<file path="config.mk">
export PLATFORM = ihp-sg13g2
export DESIGN_NAME = pipe_addsub_flat
export DESIGN_NICKNAME = d
export VERILOG_FILES = /design/src/rtl/pipe_addsub_pkg.sv /design/src/rtl/pipe_addsub_if.sv /design/src/rtl/pipe_addsub_slice.sv /design/src/rtl/pipe_addsub.sv /design/src/flat_wrapper.sv
export SDC_FILE = /design/constraint.sdc
export NUM_CORES = 1
export LEC_CHECK = 0
export BUFFER_PORTS_ARGS = -buffer_cell sg13g2_buf_2
export CORE_MARGIN = 20
export CORE_UTILIZATION = 35
export CTS_BUF_LIST = sg13g2_buf_8
export DETAILED_ROUTE_END_ITERATION = 16
export GPL_ROUTABILITY_DRIVEN = 1
export MAX_ROUTING_LAYER = Metal4
export PLACE_DENSITY_LB_ADDON = 0.2
export SLEW_MARGIN = 30
export SYNTH_ARGS = -nofsm -noshare
export SYNTH_HDL_FRONTEND = slang
export SYNTH_SLANG_ARGS = --single-unit
</file>
<file path="constraint.sdc">
create_clock -name clk -period 5.7 [get_ports clk]
set_input_delay 0.57 -clock clk [delete_from_list [all_inputs] [get_ports clk]]
set_output_delay 0.57 -clock clk [all_outputs]
set_load 0.005 [all_outputs]
</file>
<file path="src/rtl/pipe_addsub_pkg.sv">
// rtl/pipe_addsub_pkg.sv - shared types, defaults and slice-width helper for pipe_addsub
//
// Purpose: common definitions for the pipelined adder/subtractor.
//   DEFAULT_WIDTH / DEFAULT_STAGES : default operand width and slice count
//   op_e                           : operation selected by in_sub
//   slice_w()                      : bits added per slice (width / stages)
//   slice_pl_t                     : slice payload at the default width
//                                    (partial sum, pending operands, carry)
package pipe_addsub_pkg;

  localparam int DEFAULT_WIDTH  = 16;
  localparam int DEFAULT_STAGES = 4;

  typedef enum logic {
    OP_ADD = 1'b0,
    OP_SUB = 1'b1
  } op_e;

  function automatic int slice_w(input int width, input int stages);
    return width / stages;
  endfunction

  // Each slice carries the whole operand pair forward. The bits below the
  // slice's window are already summed; the bits above it are still pending.
  typedef struct packed {
    logic [DEFAULT_WIDTH-1:0] sum;
    logic [DEFAULT_WIDTH-1:0] a;
    logic [DEFAULT_WIDTH-1:0] b;
    logic                     carry;
  } slice_pl_t;

endpackage

</file>
<file path="src/rtl/pipe_addsub_if.sv">
// rtl/pipe_addsub_if.sv - operand/result handshake bundle for pipe_addsub
//
// Purpose: groups both valid/ready channels of the adder.
//   in_valid/in_ready           : operand beat handshake
//   in_a/in_b/in_ci/in_sub      : operands, carry-in, subtract select
//   out_valid/out_ready         : result beat handshake
//   out_sum/out_co/out_ovf      : result, carry out, signed overflow
// Modports: master = source/sink side, slave = the adder.
interface pipe_addsub_if
  import pipe_addsub_pkg::*;
#(
  parameter int WIDTH = DEFAULT_WIDTH
);

  logic             in_valid;
  logic             in_ready;
  logic [WIDTH-1:0] in_a;
  logic [WIDTH-1:0] in_b;
  logic             in_ci;
  logic             in_sub;
  logic             out_valid;
  logic             out_ready;
  logic [WIDTH-1:0] out_sum;
  logic             out_co;
  logic             out_ovf;

  modport master (
    output in_valid, in_a, in_b, in_ci, in_sub, out_ready,
    input  in_ready, out_valid, out_sum, out_co, out_ovf
  );

  modport slave (
    input  in_valid, in_a, in_b, in_ci, in_sub, out_ready,
    output in_ready, out_valid, out_sum, out_co, out_ovf
  );

endinterface

</file>
<file path="src/rtl/pipe_addsub_slice.sv">
// rtl/pipe_addsub_slice.sv - one registered slice of the pipelined carry chain
//
// Purpose: adds operand window [K*SLICE_W +: SLICE_W] plus the incoming carry
// and registers the updated payload.
//   clk, rst  : clock, asynchronous active-high reset
//   advance   : slice may load this cycle (it is empty or its successor moves)
//   in_valid  : upstream holds a beat
//   in_pl     : upstream payload
//   valid     : this slice holds a beat
//   pl        : registered payload
module pipe_addsub_slice
  import pipe_addsub_pkg::*;
#(
  parameter int  SLICE_W   = 4,
  parameter int  K         = 0,
  parameter type payload_t = slice_pl_t
) (
  input  logic     clk,
  input  logic     rst,
  input  logic     advance,
  input  logic     in_valid,
  input  payload_t in_pl,
  output logic     valid,
  output payload_t pl
);

  localparam int LO = K * SLICE_W;

  payload_t           next_pl;
  logic [SLICE_W:0]   part;

  // SLICE_W+1 bit add: the extra top bit is the carry into the next slice.
  always_comb begin
    next_pl = in_pl;
    part    = {1'b0, in_pl.a[LO +: SLICE_W]}
            + {1'b0, in_pl.b[LO +: SLICE_W]}
            + {{SLICE_W{1'b0}}, in_pl.carry};
    next_pl.sum[LO +: SLICE_W] = part[SLICE_W-1:0];
    next_pl.carry              = part[SLICE_W];
  end

  // Holding (valid && !advance) freezes the payload. A bubble arriving
  // clears valid but leaves the old payload, which nobody consumes.
  always_ff @(posedge clk or posedge rst) begin
    if (rst) begin
      valid <= 1'b0;
      pl    <= '0;
    end else if (advance) begin
      valid <= in_valid;
      if (in_valid) begin
        pl <= next_pl;
      end
    end
  end

endmodule

</file>
<file path="src/rtl/pipe_addsub.sv">
// rtl/pipe_addsub.sv - pipelined WIDTH-bit add/subtract with valid/ready backpressure
//
// Purpose: A+B+ci or A-B, carry chain split across STAGES registered slices.
//   clk  : clock, all state on the rising edge
//   rst  : asynchronous active-high reset, discards every in-flight beat
//   bus  : pipe_addsub_if slave (operand channel in, result channel out)
// Latency is STAGES cycles; one beat per cycle; bubbles collapse under stall.
module pipe_addsub
  import pipe_addsub_pkg::*;
#(
  parameter int WIDTH  = DEFAULT_WIDTH,
  parameter int STAGES = DEFAULT_STAGES
) (
  input  logic          clk,
  input  logic          rst,
  pipe_addsub_if.slave  bus
);

  localparam int SW = slice_w(WIDTH, STAGES);

  typedef struct packed {
    logic [WIDTH-1:0] sum;
    logic [WIDTH-1:0] a;
    logic [WIDTH-1:0] b;
    logic             carry;
  } payload_t;

  op_e             op;
  payload_t        head;
  payload_t        outs [STAGES];
  payload_t        last;
  logic [STAGES-1:0] vld;
  logic [STAGES:0]   adv;

  assign op = op_e'(bus.in_sub);

  // Subtract is A + ~B + 1; the user carry-in is dropped for subtract.
  always_comb begin
    head       = '0;
    head.a     = bus.in_a;
    head.b     = (op == OP_SUB) ? ~bus.in_b : bus.in_b;
    head.carry = (op == OP_SUB) ? 1'b1 : bus.in_ci;
  end

  // Ready ripples back from the consumer: a slice can take a beat if it is
  // empty or the slice after it is moving on this cycle.
  always_comb begin
    adv         = '0;
    adv[STAGES] = bus.out_ready;
    for (int k = STAGES - 1; k >= 0; k--) begin
      adv[k] = !vld[k] || adv[k+1];
    end
  end

  for (genvar k = 0; k < STAGES; k++) begin : g_slice
    if (k == 0) begin : g_first
      pipe_addsub_slice #(
        .SLICE_W   (SW),
        .K         (k),
        .payload_t (payload_t)
      ) u_slice (
        .clk      (clk),
        .rst      (rst),
        .advance  (adv[k]),
        .in_valid (bus.in_valid),
        .in_pl    (head),
        .valid    (vld[k]),
        .pl       (outs[k])
      );
    end else begin : g_rest
      pipe_addsub_slice #(
        .SLICE_W   (SW),
        .K         (k),
        .payload_t (payload_t)
      ) u_slice (
        .clk      (clk),
        .rst      (rst),
        .advance  (adv[k]),
        .in_valid (vld[k-1]),
        .in_pl    (outs[k-1]),
        .valid    (vld[k]),
        .pl       (outs[k])
      );
    end
  end

  assign last = outs[STAGES-1];

  assign bus.in_ready  = adv[0];
  assign bus.out_valid = vld[STAGES-1];
  assign bus.out_sum   = last.sum;
  assign bus.out_co    = last.carry;
  // Carry into the MSB is recovered from the MSB sum bit and its two
  // (already conditioned) operand bits, so no extra register is needed.
  assign bus.out_ovf   = last.carry
                       ^ (last.sum[WIDTH-1] ^ last.a[WIDTH-1] ^ last.b[WIDTH-1]);

endmodule

</file>
<file path="src/flat_wrapper.sv">
// flat-port wrapper written by rule: the top's interface ports become plain ports
module pipe_addsub_flat import pipe_addsub_pkg::*;
#(
  parameter int WIDTH  = DEFAULT_WIDTH,
  parameter int STAGES = DEFAULT_STAGES
)
  (clk, rst, bus_in_valid, bus_in_a, bus_in_b, bus_in_ci, bus_in_sub, bus_out_ready, bus_in_ready, bus_out_valid, bus_out_sum, bus_out_co, bus_out_ovf);
  pipe_addsub_if #(.WIDTH(WIDTH)) bus_i ();
  input  logic clk;
  input  logic rst;
  input wire logic [$bits(bus_i.in_valid)-1:0] bus_in_valid;
  input wire logic [$bits(bus_i.in_a)-1:0] bus_in_a;
  input wire logic [$bits(bus_i.in_b)-1:0] bus_in_b;
  input wire logic [$bits(bus_i.in_ci)-1:0] bus_in_ci;
  input wire logic [$bits(bus_i.in_sub)-1:0] bus_in_sub;
  input wire logic [$bits(bus_i.out_ready)-1:0] bus_out_ready;
  output wire logic [$bits(bus_i.in_ready)-1:0] bus_in_ready;
  output wire logic [$bits(bus_i.out_valid)-1:0] bus_out_valid;
  output wire logic [$bits(bus_i.out_sum)-1:0] bus_out_sum;
  output wire logic [$bits(bus_i.out_co)-1:0] bus_out_co;
  output wire logic [$bits(bus_i.out_ovf)-1:0] bus_out_ovf;
  assign bus_i.in_valid = bus_in_valid;
  assign bus_i.in_a = bus_in_a;
  assign bus_i.in_b = bus_in_b;
  assign bus_i.in_ci = bus_in_ci;
  assign bus_i.in_sub = bus_in_sub;
  assign bus_i.out_ready = bus_out_ready;
  assign bus_in_ready = bus_i.in_ready;
  assign bus_out_valid = bus_i.out_valid;
  assign bus_out_sum = bus_i.out_sum;
  assign bus_out_co = bus_i.out_co;
  assign bus_out_ovf = bus_i.out_ovf;
  pipe_addsub #(.WIDTH(WIDTH), .STAGES(STAGES)) u_core (.clk(clk), .rst(rst), .bus(bus_i));
endmodule
</file>
<file path="ihp-sg13g2_excerpts/config.mk">
# Some lines of ihp-sg13g2/config.mk
# The design's config.mk overrides what is set with ?=.
export DONT_USE_CELLS += \
sg13g2_lgcp_1 \
sg13g2_sighold \
sg13g2_slgcp_1 \
sg13g2_dfrbp_2
export MIN_ROUTING_LAYER    ?= Metal2
export MAX_ROUTING_LAYER    ?= Metal5
</file>
<file path="ihp-sg13g2_excerpts/tech.lef">
# Some lines of ihp-sg13g2/lef/sg13g2_tech.lef
LAYER Metal1
  TYPE ROUTING ;
  DIRECTION HORIZONTAL ;
  PITCH 0.42 ;
  WIDTH 0.16 ;
END Metal1
LAYER Metal2
  TYPE ROUTING ;
  DIRECTION VERTICAL ;
  PITCH 0.48 ;
  WIDTH 0.20 ;
END Metal2
LAYER Metal3
  TYPE ROUTING ;
  DIRECTION HORIZONTAL ;
  PITCH 0.42 ;
  WIDTH 0.20 ;
END Metal3
LAYER Metal4
  TYPE ROUTING ;
  DIRECTION VERTICAL ;
  PITCH 0.48 ;
  WIDTH 0.20 ;
END Metal4
LAYER Metal5
  TYPE ROUTING ;
  DIRECTION HORIZONTAL ;
  PITCH 0.42 ;
  WIDTH 0.20 ;
END Metal5
# Some lines of ihp-sg13g2/lef/sg13g2_stdcell.lef
SITE CoreSite
  CLASS CORE ;
  SIZE 0.48 BY 3.78 ;
END CoreSite
</file>
<file path="ihp-sg13g2_excerpts/setRC.tcl">
# Some lines of ihp-sg13g2/setRC.tcl
# Resistance in kohm and capacitance in pF, per um of wire. Final timing uses extracted values instead.
set_layer_rc -layer Metal2 -resistance 2.53519E-03 -capacitance 1.69121E-04
set_layer_rc -layer Metal3 -resistance 1.54329E-03 -capacitance 1.82832E-04
set_layer_rc -layer Metal4 -resistance 6.31424E-04 -capacitance 1.66454E-04
set_layer_rc -layer Metal5 -resistance 6.84051E-04 -capacitance 8.57431E-05
set_wire_rc -signal -resistance 2.07259E-03 -capacitance 1.73072E-04
set_wire_rc -clock -resistance 2.48603E-03 -capacitance 1.44812E-04
</file>
<file path="ihp-sg13g2_excerpts/cells.lib">
/* Excerpt of the cell library that the flow read, with its values unchanged. It holds, for a
   selection of cell families, the type with the most instances after synthesis of run 1. It also
   covers part of the worst setup path after synthesis of run 1. Some of that path's arcs have their
   delay table, in full. Further tables are examples, with their first few index points only. Other
   cells, attributes and tables are omitted. */
/* ihp-sg13g2/lib/sg13g2_stdcell_typ_1p20V_25C.lib */
library (sg13g2_stdcell_typ_1p20V_25C) {
  delay_model : table_lookup;
  capacitive_load_unit (1,pf);
  leakage_power_unit : "1pW";
  time_unit : "1ns";
  voltage_unit : "1V";
  nom_temperature : 25;
  nom_voltage : 1.2;
  operating_conditions (sg13g2_stdcell_typ_1p20V_25C) {
    process : 1;
    temperature : 25;
    voltage : 1.2;
  }
  lu_table_template (TIMING_DELAY_7x7ds1) {
    variable_1 : input_net_transition;
    variable_2 : total_output_net_capacitance;
  }
  power_lut_template (passive_POWER_7x1ds1) {
    variable_1 : input_transition_time;
  }
  cell (sg13g2_buf_4) {
    area : 14.5152;
    pin (X) {
      direction : "output";
      function : "A";
      timing () {
        related_pin : "A";
        timing_sense : positive_unate;
        timing_type : combinational;
        cell_fall (TIMING_DELAY_7x7ds1) {
          index_1 ("0.0186, 0.0966, 0.174, 0.3294, 0.6408, 1.263, 2.5074");
          index_2 ("0.001, 0.0936, 0.156, 0.2592, 0.432, 0.72, 1.2");
          values ( \
            "0.0624446, 0.126646, 0.162059, 0.219971, 0.3164, 0.47678, 0.744084", \
            "0.0998451, 0.165055, 0.200625, 0.258456, 0.354944, 0.515315, 0.782426", \
            "0.124525, 0.191821, 0.227359, 0.285247, 0.381483, 0.541902, 0.809068", \
            "0.159644, 0.231784, 0.267445, 0.325087, 0.421314, 0.581694, 0.848629", \
            "0.206049, 0.287523, 0.324136, 0.381138, 0.476863, 0.636349, 0.903047", \
            "0.260422, 0.356317, 0.393672, 0.451581, 0.546171, 0.704788, 0.970741", \
            "0.316414, 0.433542, 0.476436, 0.536923, 0.632485, 0.792146, 1.05667" \
          );
        }
      }
    }
    pin (A) {
      direction : "input";
      capacitance : 0.00370215;
      rise_capacitance : 0.0038592;
      fall_capacitance : 0.00354511;
    }
  }
  cell (sg13g2_dfrbpq_1) {
    area : 48.9888;
    cell_leakage_power : 510.516;
    pin (Q) {
      direction : "output";
      function : "IQ";
    }
    pin (CLK) {
      direction : "input";
      capacitance : 0.00276968;
      rise_capacitance : 0.00296935;
      fall_capacitance : 0.00253673;
      internal_power () {
        rise_power (passive_POWER_7x1ds1) {
          index_1 ("0.0186, 0.0966, 0.174");
          values ( \
            "0.0110468, 0.0106605, 0.0106869" \
          );
        }
      }
    }
    pin (D) {
      direction : "input";
      capacitance : 0.00141962;
      rise_capacitance : 0.00140953;
      fall_capacitance : 0.00142972;
    }
    pin (RESET_B) {
      direction : "input";
      capacitance : 0.00508666;
      rise_capacitance : 0.00509659;
      fall_capacitance : 0.00507838;
    }
    ff (IQ,IQN) {
      clear : "RESET_B'";
      clocked_on : "CLK";
      next_state : "D";
    }
  }
  cell (sg13g2_inv_1) {
    area : 5.4432;
    pin (Y) {
      direction : "output";
      function : "!(A)";
      timing () {
        related_pin : "A";
        timing_sense : negative_unate;
        timing_type : combinational;
        cell_fall (TIMING_DELAY_7x7ds1) {
          index_1 ("0.0186, 0.0966, 0.174, 0.3294, 0.6408, 1.263, 2.5074");
          index_2 ("0.001, 0.0234, 0.039, 0.0648, 0.108, 0.18, 0.3");
          values ( \
            "0.0198838, 0.0721482, 0.106608, 0.163526, 0.258838, 0.417664, 0.68239", \
            "0.0396842, 0.11785, 0.155482, 0.21366, 0.309006, 0.467732, 0.732414", \
            "0.0504068, 0.151895, 0.196172, 0.259858, 0.357974, 0.517016, 0.781368", \
            "0.0639681, 0.20284, 0.259958, 0.33725, 0.447722, 0.613551, 0.87889", \
            "0.0825663, 0.278092, 0.355484, 0.457674, 0.59548, 0.788178, 1.07181", \
            "0.10692, 0.382434, 0.493138, 0.633677, 0.820791, 1.06594, 1.40599", \
            "0.138582, 0.518518, 0.678865, 0.883179, 1.1421, 1.4823, 1.92415" \
          );
        }
      }
    }
    pin (A) {
      direction : "input";
      capacitance : 0.00286745;
      rise_capacitance : 0.0029192;
      fall_capacitance : 0.00281571;
    }
  }
  cell (sg13g2_mux2_1) {
    area : 18.144;
    cell_leakage_power : 246.339;
    pin (X) {
      direction : "output";
      function : "(!S*A0)+(S*A1)";
    }
    pin (A0) {
      direction : "input";
      capacitance : 0.00278055;
      rise_capacitance : 0.00282301;
      fall_capacitance : 0.00273808;
    }
    pin (A1) {
      direction : "input";
      capacitance : 0.00288461;
      rise_capacitance : 0.0029269;
      fall_capacitance : 0.00284232;
    }
    pin (S) {
      direction : "input";
      capacitance : 0.00505031;
      rise_capacitance : 0.00509659;
      fall_capacitance : 0.00500403;
    }
  }
  cell (sg13g2_o21ai_1) {
    area : 9.072;
    cell_leakage_power : 126.64;
    pin (Y) {
      direction : "output";
      function : "!((A1+A2)*B1)";
    }
    pin (A1) {
      direction : "input";
      capacitance : 0.00337155;
      rise_capacitance : 0.00346418;
      fall_capacitance : 0.00327892;
    }
    pin (A2) {
      direction : "input";
      capacitance : 0.0033406;
      rise_capacitance : 0.00352754;
      fall_capacitance : 0.00315366;
    }
    pin (B1) {
      direction : "input";
      capacitance : 0.00320963;
      rise_capacitance : 0.00329962;
      fall_capacitance : 0.00311964;
    }
  }
}
</file>
[Cells and area after synthesis of run 1, for the excerpt's cell types]
Instances and area
  dfrbpq_1: count 98, area 4800.9 um^2
  mux2_1: count 62, area 1124.9 um^2
  o21ai_1: count 42, area 381.0 um^2
  inv_1: count 16, area 87.1 um^2
  buf_4: count 4, area 58.1 um^2
  other types (26): count 209, area 2284.2 um^2
  all cells: count 431, area 8736.2 um^2

[Slew, load and delay along the worst setup path after synthesis of run 1]
Ideal clock, no wire load.
Launch
  kind: input to output
  arrival at the input port: 0.5700 ns
Arc by arc
  nand3b_1: timing arc A_N -> Y, transitions fall -> fall, slew at the input 0.0000 ns, load 0.0036 pF, cell delay 0.0843 ns
  buf_4: timing arc A -> X, transitions fall -> fall, slew at the input 0.0606 ns, load 0.0233 pF, cell delay 0.0982 ns
  nor3_2: timing arc C -> Y, transitions fall -> rise, slew at the input 0.0338 ns, load 0.0162 pF, cell delay 0.1200 ns
  inv_1: timing arc A -> Y, transitions rise -> fall, slew at the input 0.1391 ns, load 0.0079 pF, cell delay 0.0734 ns
End of the path
  arrival time: 0.9459 ns
  required time: 5.1300 ns
  path slack: 4.1841 ns

==> results of run 1 <==
[kinds of logic (layout without fill, tap and decap cells)]
group,Yosys count,count (layout),synth area share
buffers and inverters,57,136,0.0650
flip-flops,98,98,0.550
XOR/XNOR,45,45,0.0748
multiplexers,62,62,0.129
AND/OR/NAND/NOR,98,98,0.103
AO/OA/AOI/OAI,71,71,0.0785
[tightest hold or removal path, delay by kind of cell (launching register included)]
kind | cells | cell delay, ns
AOI/OAI and AO/OA | 1 | 0.04
DFF | 1 | 0.18
and+or+nand+nor | 1 | 0.03
[power groups by stage]
| stage | Combinational (mW) | Clock, mW | Sequential, mW |
|---|---|---|---|
| after floorplan | 0.359 | 0 | 1.32 |
| after global placement | 0.417 | 0 | 1.36 |
| after detailed placement | 0.423 | 0 | 1.36 |
| after CTS | 0.426 | 0.406 | 1.35 |
| after global routing | 0.469 | 0.432 | 1.37 |
| final | 0.416 | 0.393 | 1.34 |
[per-stage QoR]
step	cell area (sq um)	setup WS, ns	cells	utilization	hold slack, ns
after floorplan	8740	3.23	431	-	0.260
after global placement	9000	3.53	479	0.369	0.273
after detailed placement	9000	3.46	479	0.369	0.277
after CTS	9480	3.69	510	0.389	0.288
after global routing	9480	3.54	510	0.389	0.298
final	9480	3.70	510	0.389	0.281
[synth_stat cells, drive strengths merged]
cell | count | area [sq um]
inv | 16 | 87.1
a22oi | 3 | 32.5
xor2 | 6 | 87.1
a21oi | 17 | 154
xnor2 | 39 | 566
nor4 | 1 | 10.9
nor3 | 13 | 132
nor2 | 11 | 83.5
nand2b | 6 | 54.4
nand2 | 41 | 352
nor2b | 4 | 36.3
nand3b | 2 | 25.4
nand3 | 3 | 27.2
a221oi | 2 | 29.0
or3 | 3 | 38.1
or2 | 4 | 36.3
dfrbpq | 98 | 4800
buf | 41 | 481
nand4 | 1 | 10.9
and3 | 1 | 12.7
a21o | 7 | 88.9
or4 | 2 | 29.0
mux2 | 62 | 1120
o21ai | 42 | 381
and2 | 6 | 54.4
[layout make-up]
class                      count  area (sq um)  area share
clock inverter                14          76.2     0.00804
multi-input combinational    276          3370       0.355
inverter                      16          87.1     0.00918
timing repair buffer          89           749      0.0790
sequential                    98          4800       0.506
clock buffer                  17           401      0.0423
[state kept, by name, indices dropped and copies added (netlist names)]
signal	flops
u_core.g_slice.g_first.u_slice.valid	1
u_core.g_slice.g_rest.u_slice.pl	65
u_core.g_slice.g_first.u_slice.pl	29
u_core.g_slice.g_rest.u_slice.valid	3
[routing by layer]
layer / vias to the layer above / wire length [um] / GRT usage
Metal1: 1674 / - / -
Metal2: 1313 / 6990 / 0.113
Metal3: 31 / 6050 / 0.0783
Metal4: 0 / 115 / 0
Metal5: - / 0 / -
[path summary, 6_finish.rpt]
kind,start,end,slack [ns],cells after the start
worst max-delay path,bus_out_ready,u_core.g_slice[0].g_first.u_slice.pl[16],3.70,9
worst min-delay path,u_core.g_slice[3].g_rest.u_slice.pl[45],u_core.g_slice[3].g_rest.u_slice.pl[45],0.28,2
worst max register to register,u_core.g_slice[2].g_rest.u_slice.valid,u_core.g_slice[0].g_first.u_slice.pl[16],3.90,8
worst min register to register,u_core.g_slice[3].g_rest.u_slice.pl[45],u_core.g_slice[3].g_rest.u_slice.pl[45],0.28,2
max in group asynchronous,rst,u_core.g_slice[0].g_first.u_slice.pl[16],4.35,5
min in group asynchronous,rst,u_core.g_slice[2].g_rest.u_slice.pl[34],0.67,2
==> run_results.csv, run 1 <==
group,metric,value,unit
final_layout,nNetsFinal,536,
placed_design,numPortBuffers,57,
clocking,cts_hold_buf,0,
power,peakVddDrop,3.65,mV
timing,finalCritPeriodShare,0.350,
timing,rsz0062_at_grt,"false",
clocking,clk_root_buffer_cell,"buf_8",
routing,routed_wl,13200,um
final_layout,n_fill_cell,1520,
power,combPwrFrac,0.193,
synth,syn_avg_cell_area,20.3,sq um
synth,ys_types,31,
power,p_leak,983,nW
routing,drc,0,
critical_path,worstPathCellList,"buf_2, nand3b_1, nor3_2, nand2b_1, buf_1, buf_1, buf_1, nand2_2, o21ai_1",
clocking,cts-resized-gates,0,
routing,ant_nets,0,
routing,detail_route.wl_per_cell,25.8,um
power,p_sw_frac,0.208,
routing,drt-vias-per-instance,5.92,
placed_design,gp_congestion,0.636,
critical_path,critical-path-top-delay-family,"simple AND/OR/NAND/NOR gates",
timing,finalSetupViolations,0,
die,die_area,39200,sq um
final_layout,layout_commonest_cell,"dfrbpq_1",
synth,ys_warn_count,1,
critical_path,critPathKind,"input port to register",
final_layout,antenna_cells,0,
critical_path,endpoint_kind,"register",
synth,yosys_register_bits,98,
timing,maxSlewViolCount,0,
clocking,path_clk_slew,0.03,ns
min_path,min_path_type,"register to register",
synth,yosysSeqAreaShare,0.550,
timing,max_freq,501,MHz
synth,synth_nets,469,
power,pwr_density_cell,227,nW/um^2
final_layout,final_cell_mix,"dfrbpq_1, mux2_1, buf_2, o21ai_1, xnor2_1",
die,core,24400,sq um
timing,hold_violations,0,
die,fp-row-count,41,
timing,worst_pin_slew,0.294,ns
global_route,grt_antenna_before_repair,0,
final_layout,drive_gt1_frac,0.180,
die,die_h,198,um
synth,syn_inst,431,
critical_path,max_stage_delay,0.28,ns
final_layout,area_growth,8.54,%
routing,vias,3018,
clocking,clock-sinks,98,
global_route,grt_pass1_wl,21100,um
synth,syn_area,8740,sq um
power,p_int,1.70,mW
placed_design,dp.final_hpwl,10500,um
critical_path,worstPathArrival,2.10,ns
critical_path,crit_slowest_cell,"nand3b_1",
die,pin_count,58,
global_route,grt_max_degree,17,
clocking,clockBufferDepth,2,
clocking,clock_latency,0.23,ns
clocking,tritoncts.num_buffers,17,
timing,finalSetupTns,0,ns
status,status,"complete, but fails checks",
die,initial_utilization,0.358,
timing,fin_crit,2.00,ns
clocking,tritoncts,"done",
global_route,track_usage,0.0650,
timing,maxSlewHeadroom,0.883,
critical_path,start_kind,"input port",
power,power.net_switching,0.447,mW
power,pwr-share-clk,0.183,
timing,skew,0.00423,ns
critical_path,crit_buf_inv,4,
critical_path,critPathRequiredTime,5.80,ns
critical_path,cp_common_cell,"buf_1",
critical_path,cp_max_fo,8,
flow_run,drv_cap,0,
power,seq_power_share,0.624,
clocking,cts_max_level,4,
clocking,cts_setup_buffers,0,
timing,drv_fanout,1,
global_route,gr-total-overflow,0,
routing,drt_iter0_drc,101,
routing,drtPass1Iterations,4,
die,die_w,198,um
global_route,grt_pass1_vias,3290,
status,violations,"max-fanout violations",
power,power.total,2.15,mW
die,nWellTaps,0,
(Power assumes the default switching activity.)
==> run 2, diff against run 1 <==
- clock period: 5.7 -> 2 ns (I/O delays scaled with it)
==> run_results.csv, run 2 (synthesized netlist as in run 1, its figures left out) <==
group,metric,value,unit
routing,detail_route.wl_per_cell,25.5,um
status,status,"complete, but fails checks",
power,pwr_density_cell,642,nW/um^2
die,die_h,198,um
final_layout,n_fill_cell,1503,
placed_design,numPortBuffers,57,
die,die_w,198,um
global_route,grt_antenna_before_repair,0,
final_layout,postLayoutCoreUtil,0.392,
clocking,clk_root_buffer_cell,"buf_8",
critical_path,rr_startpoint,"u_core.g_slice[3].g_rest.u_slice.valid",
critical_path,critPathKind,"register to register",
die,die_area,39200,sq um
final_layout,largest_reg_flops,65,
final_layout,regMostFlops,"u_core.g_slice.g_rest.u_slice.pl",
timing,maxSlewViolCount,0,
final_layout,fin_area,9560,sq um
timing,fin_crit,1.42,ns
die,fp-row-count,41,
routing,drc,0,
global_route,gr-total-overflow,0,
timing,finalCritPeriodShare,0.708,
min_path,min_path_type,"input port to register",
routing,routed_wl,13200,um
status,violations,"max-fanout violations",
clocking,tritoncts.num_buffers,17,
critical_path,critPathRequiredTime,2.10,ns
final_layout,top_regs,"u_core.g_slice.g_rest.u_slice.pl (65), u_core.g_slice.g_first.u_slice.pl (29), u_core.g_slice.g_rest.u_slice.valid (3)",
critical_path,reg2reg_to,"u_core.g_slice[0].g_first.u_slice.pl[11]",
placed_design,dp.final_hpwl,10600,um
clocking,tritoncts,"done",
global_route,grt_max_degree,17,
clocking,clockBufferDepth,2,
critical_path,r2r_slack,0.58,ns
global_route,grt_pass1_wl,20900,um
timing,maxSlewHeadroom,0.889,
timing,hold_violations,0,
power,peakVddDrop,3.88,mV
clocking,cts-resized-gates,0,
routing,vias,3004,
timing,rsz0062_at_grt,"false",
critical_path,ff2ff_path_depth,7,
min_path,whs_path_depth,2,
placed_design,dpl-instance-area,9080,sq um
final_layout,layout_commonest_cell,"dfrbpq_1",
routing,drt-vias-per-instance,5.79,
timing,skew,0.00401,ns
final_layout,nNetsFinal,545,
placed_design,pre_cts_ws,0.487,ns
die,nWellTaps,0,
final_layout,final_cell_mix,"dfrbpq_1, mux2_1, buf_2, o21ai_1, xnor2_1",
routing,drt_iter0_drc,110,
min_path,hold_path_end,"u_core.g_slice[0].g_first.u_slice.pl[32]",
routing,ant_nets,0,
critical_path,worstPathArrival,1.52,ns
die,core,24400,sq um
global_route,track_usage,0.0653,
die,pin_count,58,
clocking,cts_setup_buffers,0,
final_layout,antenna_cells,0,
die,initial_utilization,0.358,
final_layout,area_growth,9.41,%
timing,finalWorstSetupSlack,0.583,ns
clocking,cts_hold_buf,0,
critical_path,start_kind,"register",
timing,max_freq,706,MHz
placed_design,gp_congestion,0.631,
timing,drv_fanout,1,
clocking,path_clk_slew,0.03,ns
clocking,clock-sinks,98,
power,p_leak,982,nW
global_route,grt_pass1_vias,3305,
timing,finalSetupTns,0,ns
critical_path,cp_max_fo,8,
clocking,clock_latency,0.23,ns
timing,worst_pin_slew,0.278,ns
clocking,cts_max_level,4,
min_path,worstHoldStart,"bus_in_a[15]",
routing,drtPass1Iterations,4,
final_layout,drive_gt1_frac,0.189,
flow_run,drv_cap,0,
critical_path,endpoint_kind,"register",
timing,finalSetupViolations,0,
-- run 2: how the worst max path moves through the flow --
stage | start | endpoint | cells past startpoint
2_1_floorplan | rst | u_core.g_slice[0].g_first.u_slice.pl[0] | 1
3_3_place_gp | bus_out_ready | u_core.g_slice[0].g_first.u_slice.pl[10] | 8
3_5_place_dp | bus_out_ready | u_core.g_slice[0].g_first.u_slice.pl[9] | 8
4_1_cts | u_core.g_slice[2].g_rest.u_slice.valid | u_core.g_slice[0].g_first.u_slice.pl[9] | 7
5_1_grt | u_core.g_slice[3].g_rest.u_slice.valid | u_core.g_slice[0].g_first.u_slice.pl[9] | 7
6_report | u_core.g_slice[3].g_rest.u_slice.valid | u_core.g_slice[0].g_first.u_slice.pl[11] | 7
-- run 2: power breakdown --
part           internal, mW  total [mW]  switching (mW)
registers              3.52        3.82           0.300
clock network         0.640        1.13           0.484
logic                 0.702        1.19           0.490
total                  4.87        6.14            1.27
-- run 2: layout make-up --
class	instances	area (sq um)	share of cell area
flip-flops and latches	98	4800	0.502
clock inverters	14	76.2	0.00797
multi-input cells	276	3370	0.352
inverters	16	88.9	0.00930
clock buffers	17	401	0.0420
repair buffers	98	824	0.0862
-- run 2: metrics by stage --
| stage | cells | power, mW | hold WS (ns) |
|---|---|---|---|
| after floorplan | 431 | 4.76 | 0.260 |
| after global placement | 488 | 5.06 | 0.275 |
| after detailed placement | 488 | 5.09 | 0.276 |
| after CTS | 519 | 6.23 | 0.141 |
| after global routing | 519 | 6.47 | 0.134 |
| final | 519 | 6.14 | 0.156 |
-- run 2: metal layers --
metal / routed length (um) / global-route usage / part of all wire / up-vias
Metal1: - / - / - / 1686
Metal2: 6910 / 0.109 / 0.52 / 1308
Metal3: 6280 / 0.0823 / 0.47 / 10
Metal4: 29 / 0 / 0.0022 / 0
Metal5: 0 / - / 0 / -
-- run 2: worst max-delay path, cell delays in order, from the launching register on --
cell and delay (ns):
dfrbpq_1 0.20, nand3b_1 0.26, nor3_2 0.24, nand2b_1 0.14
buf_2 0.12, buf_1 0.19, nand2_2 0.08, o21ai_1 0.04
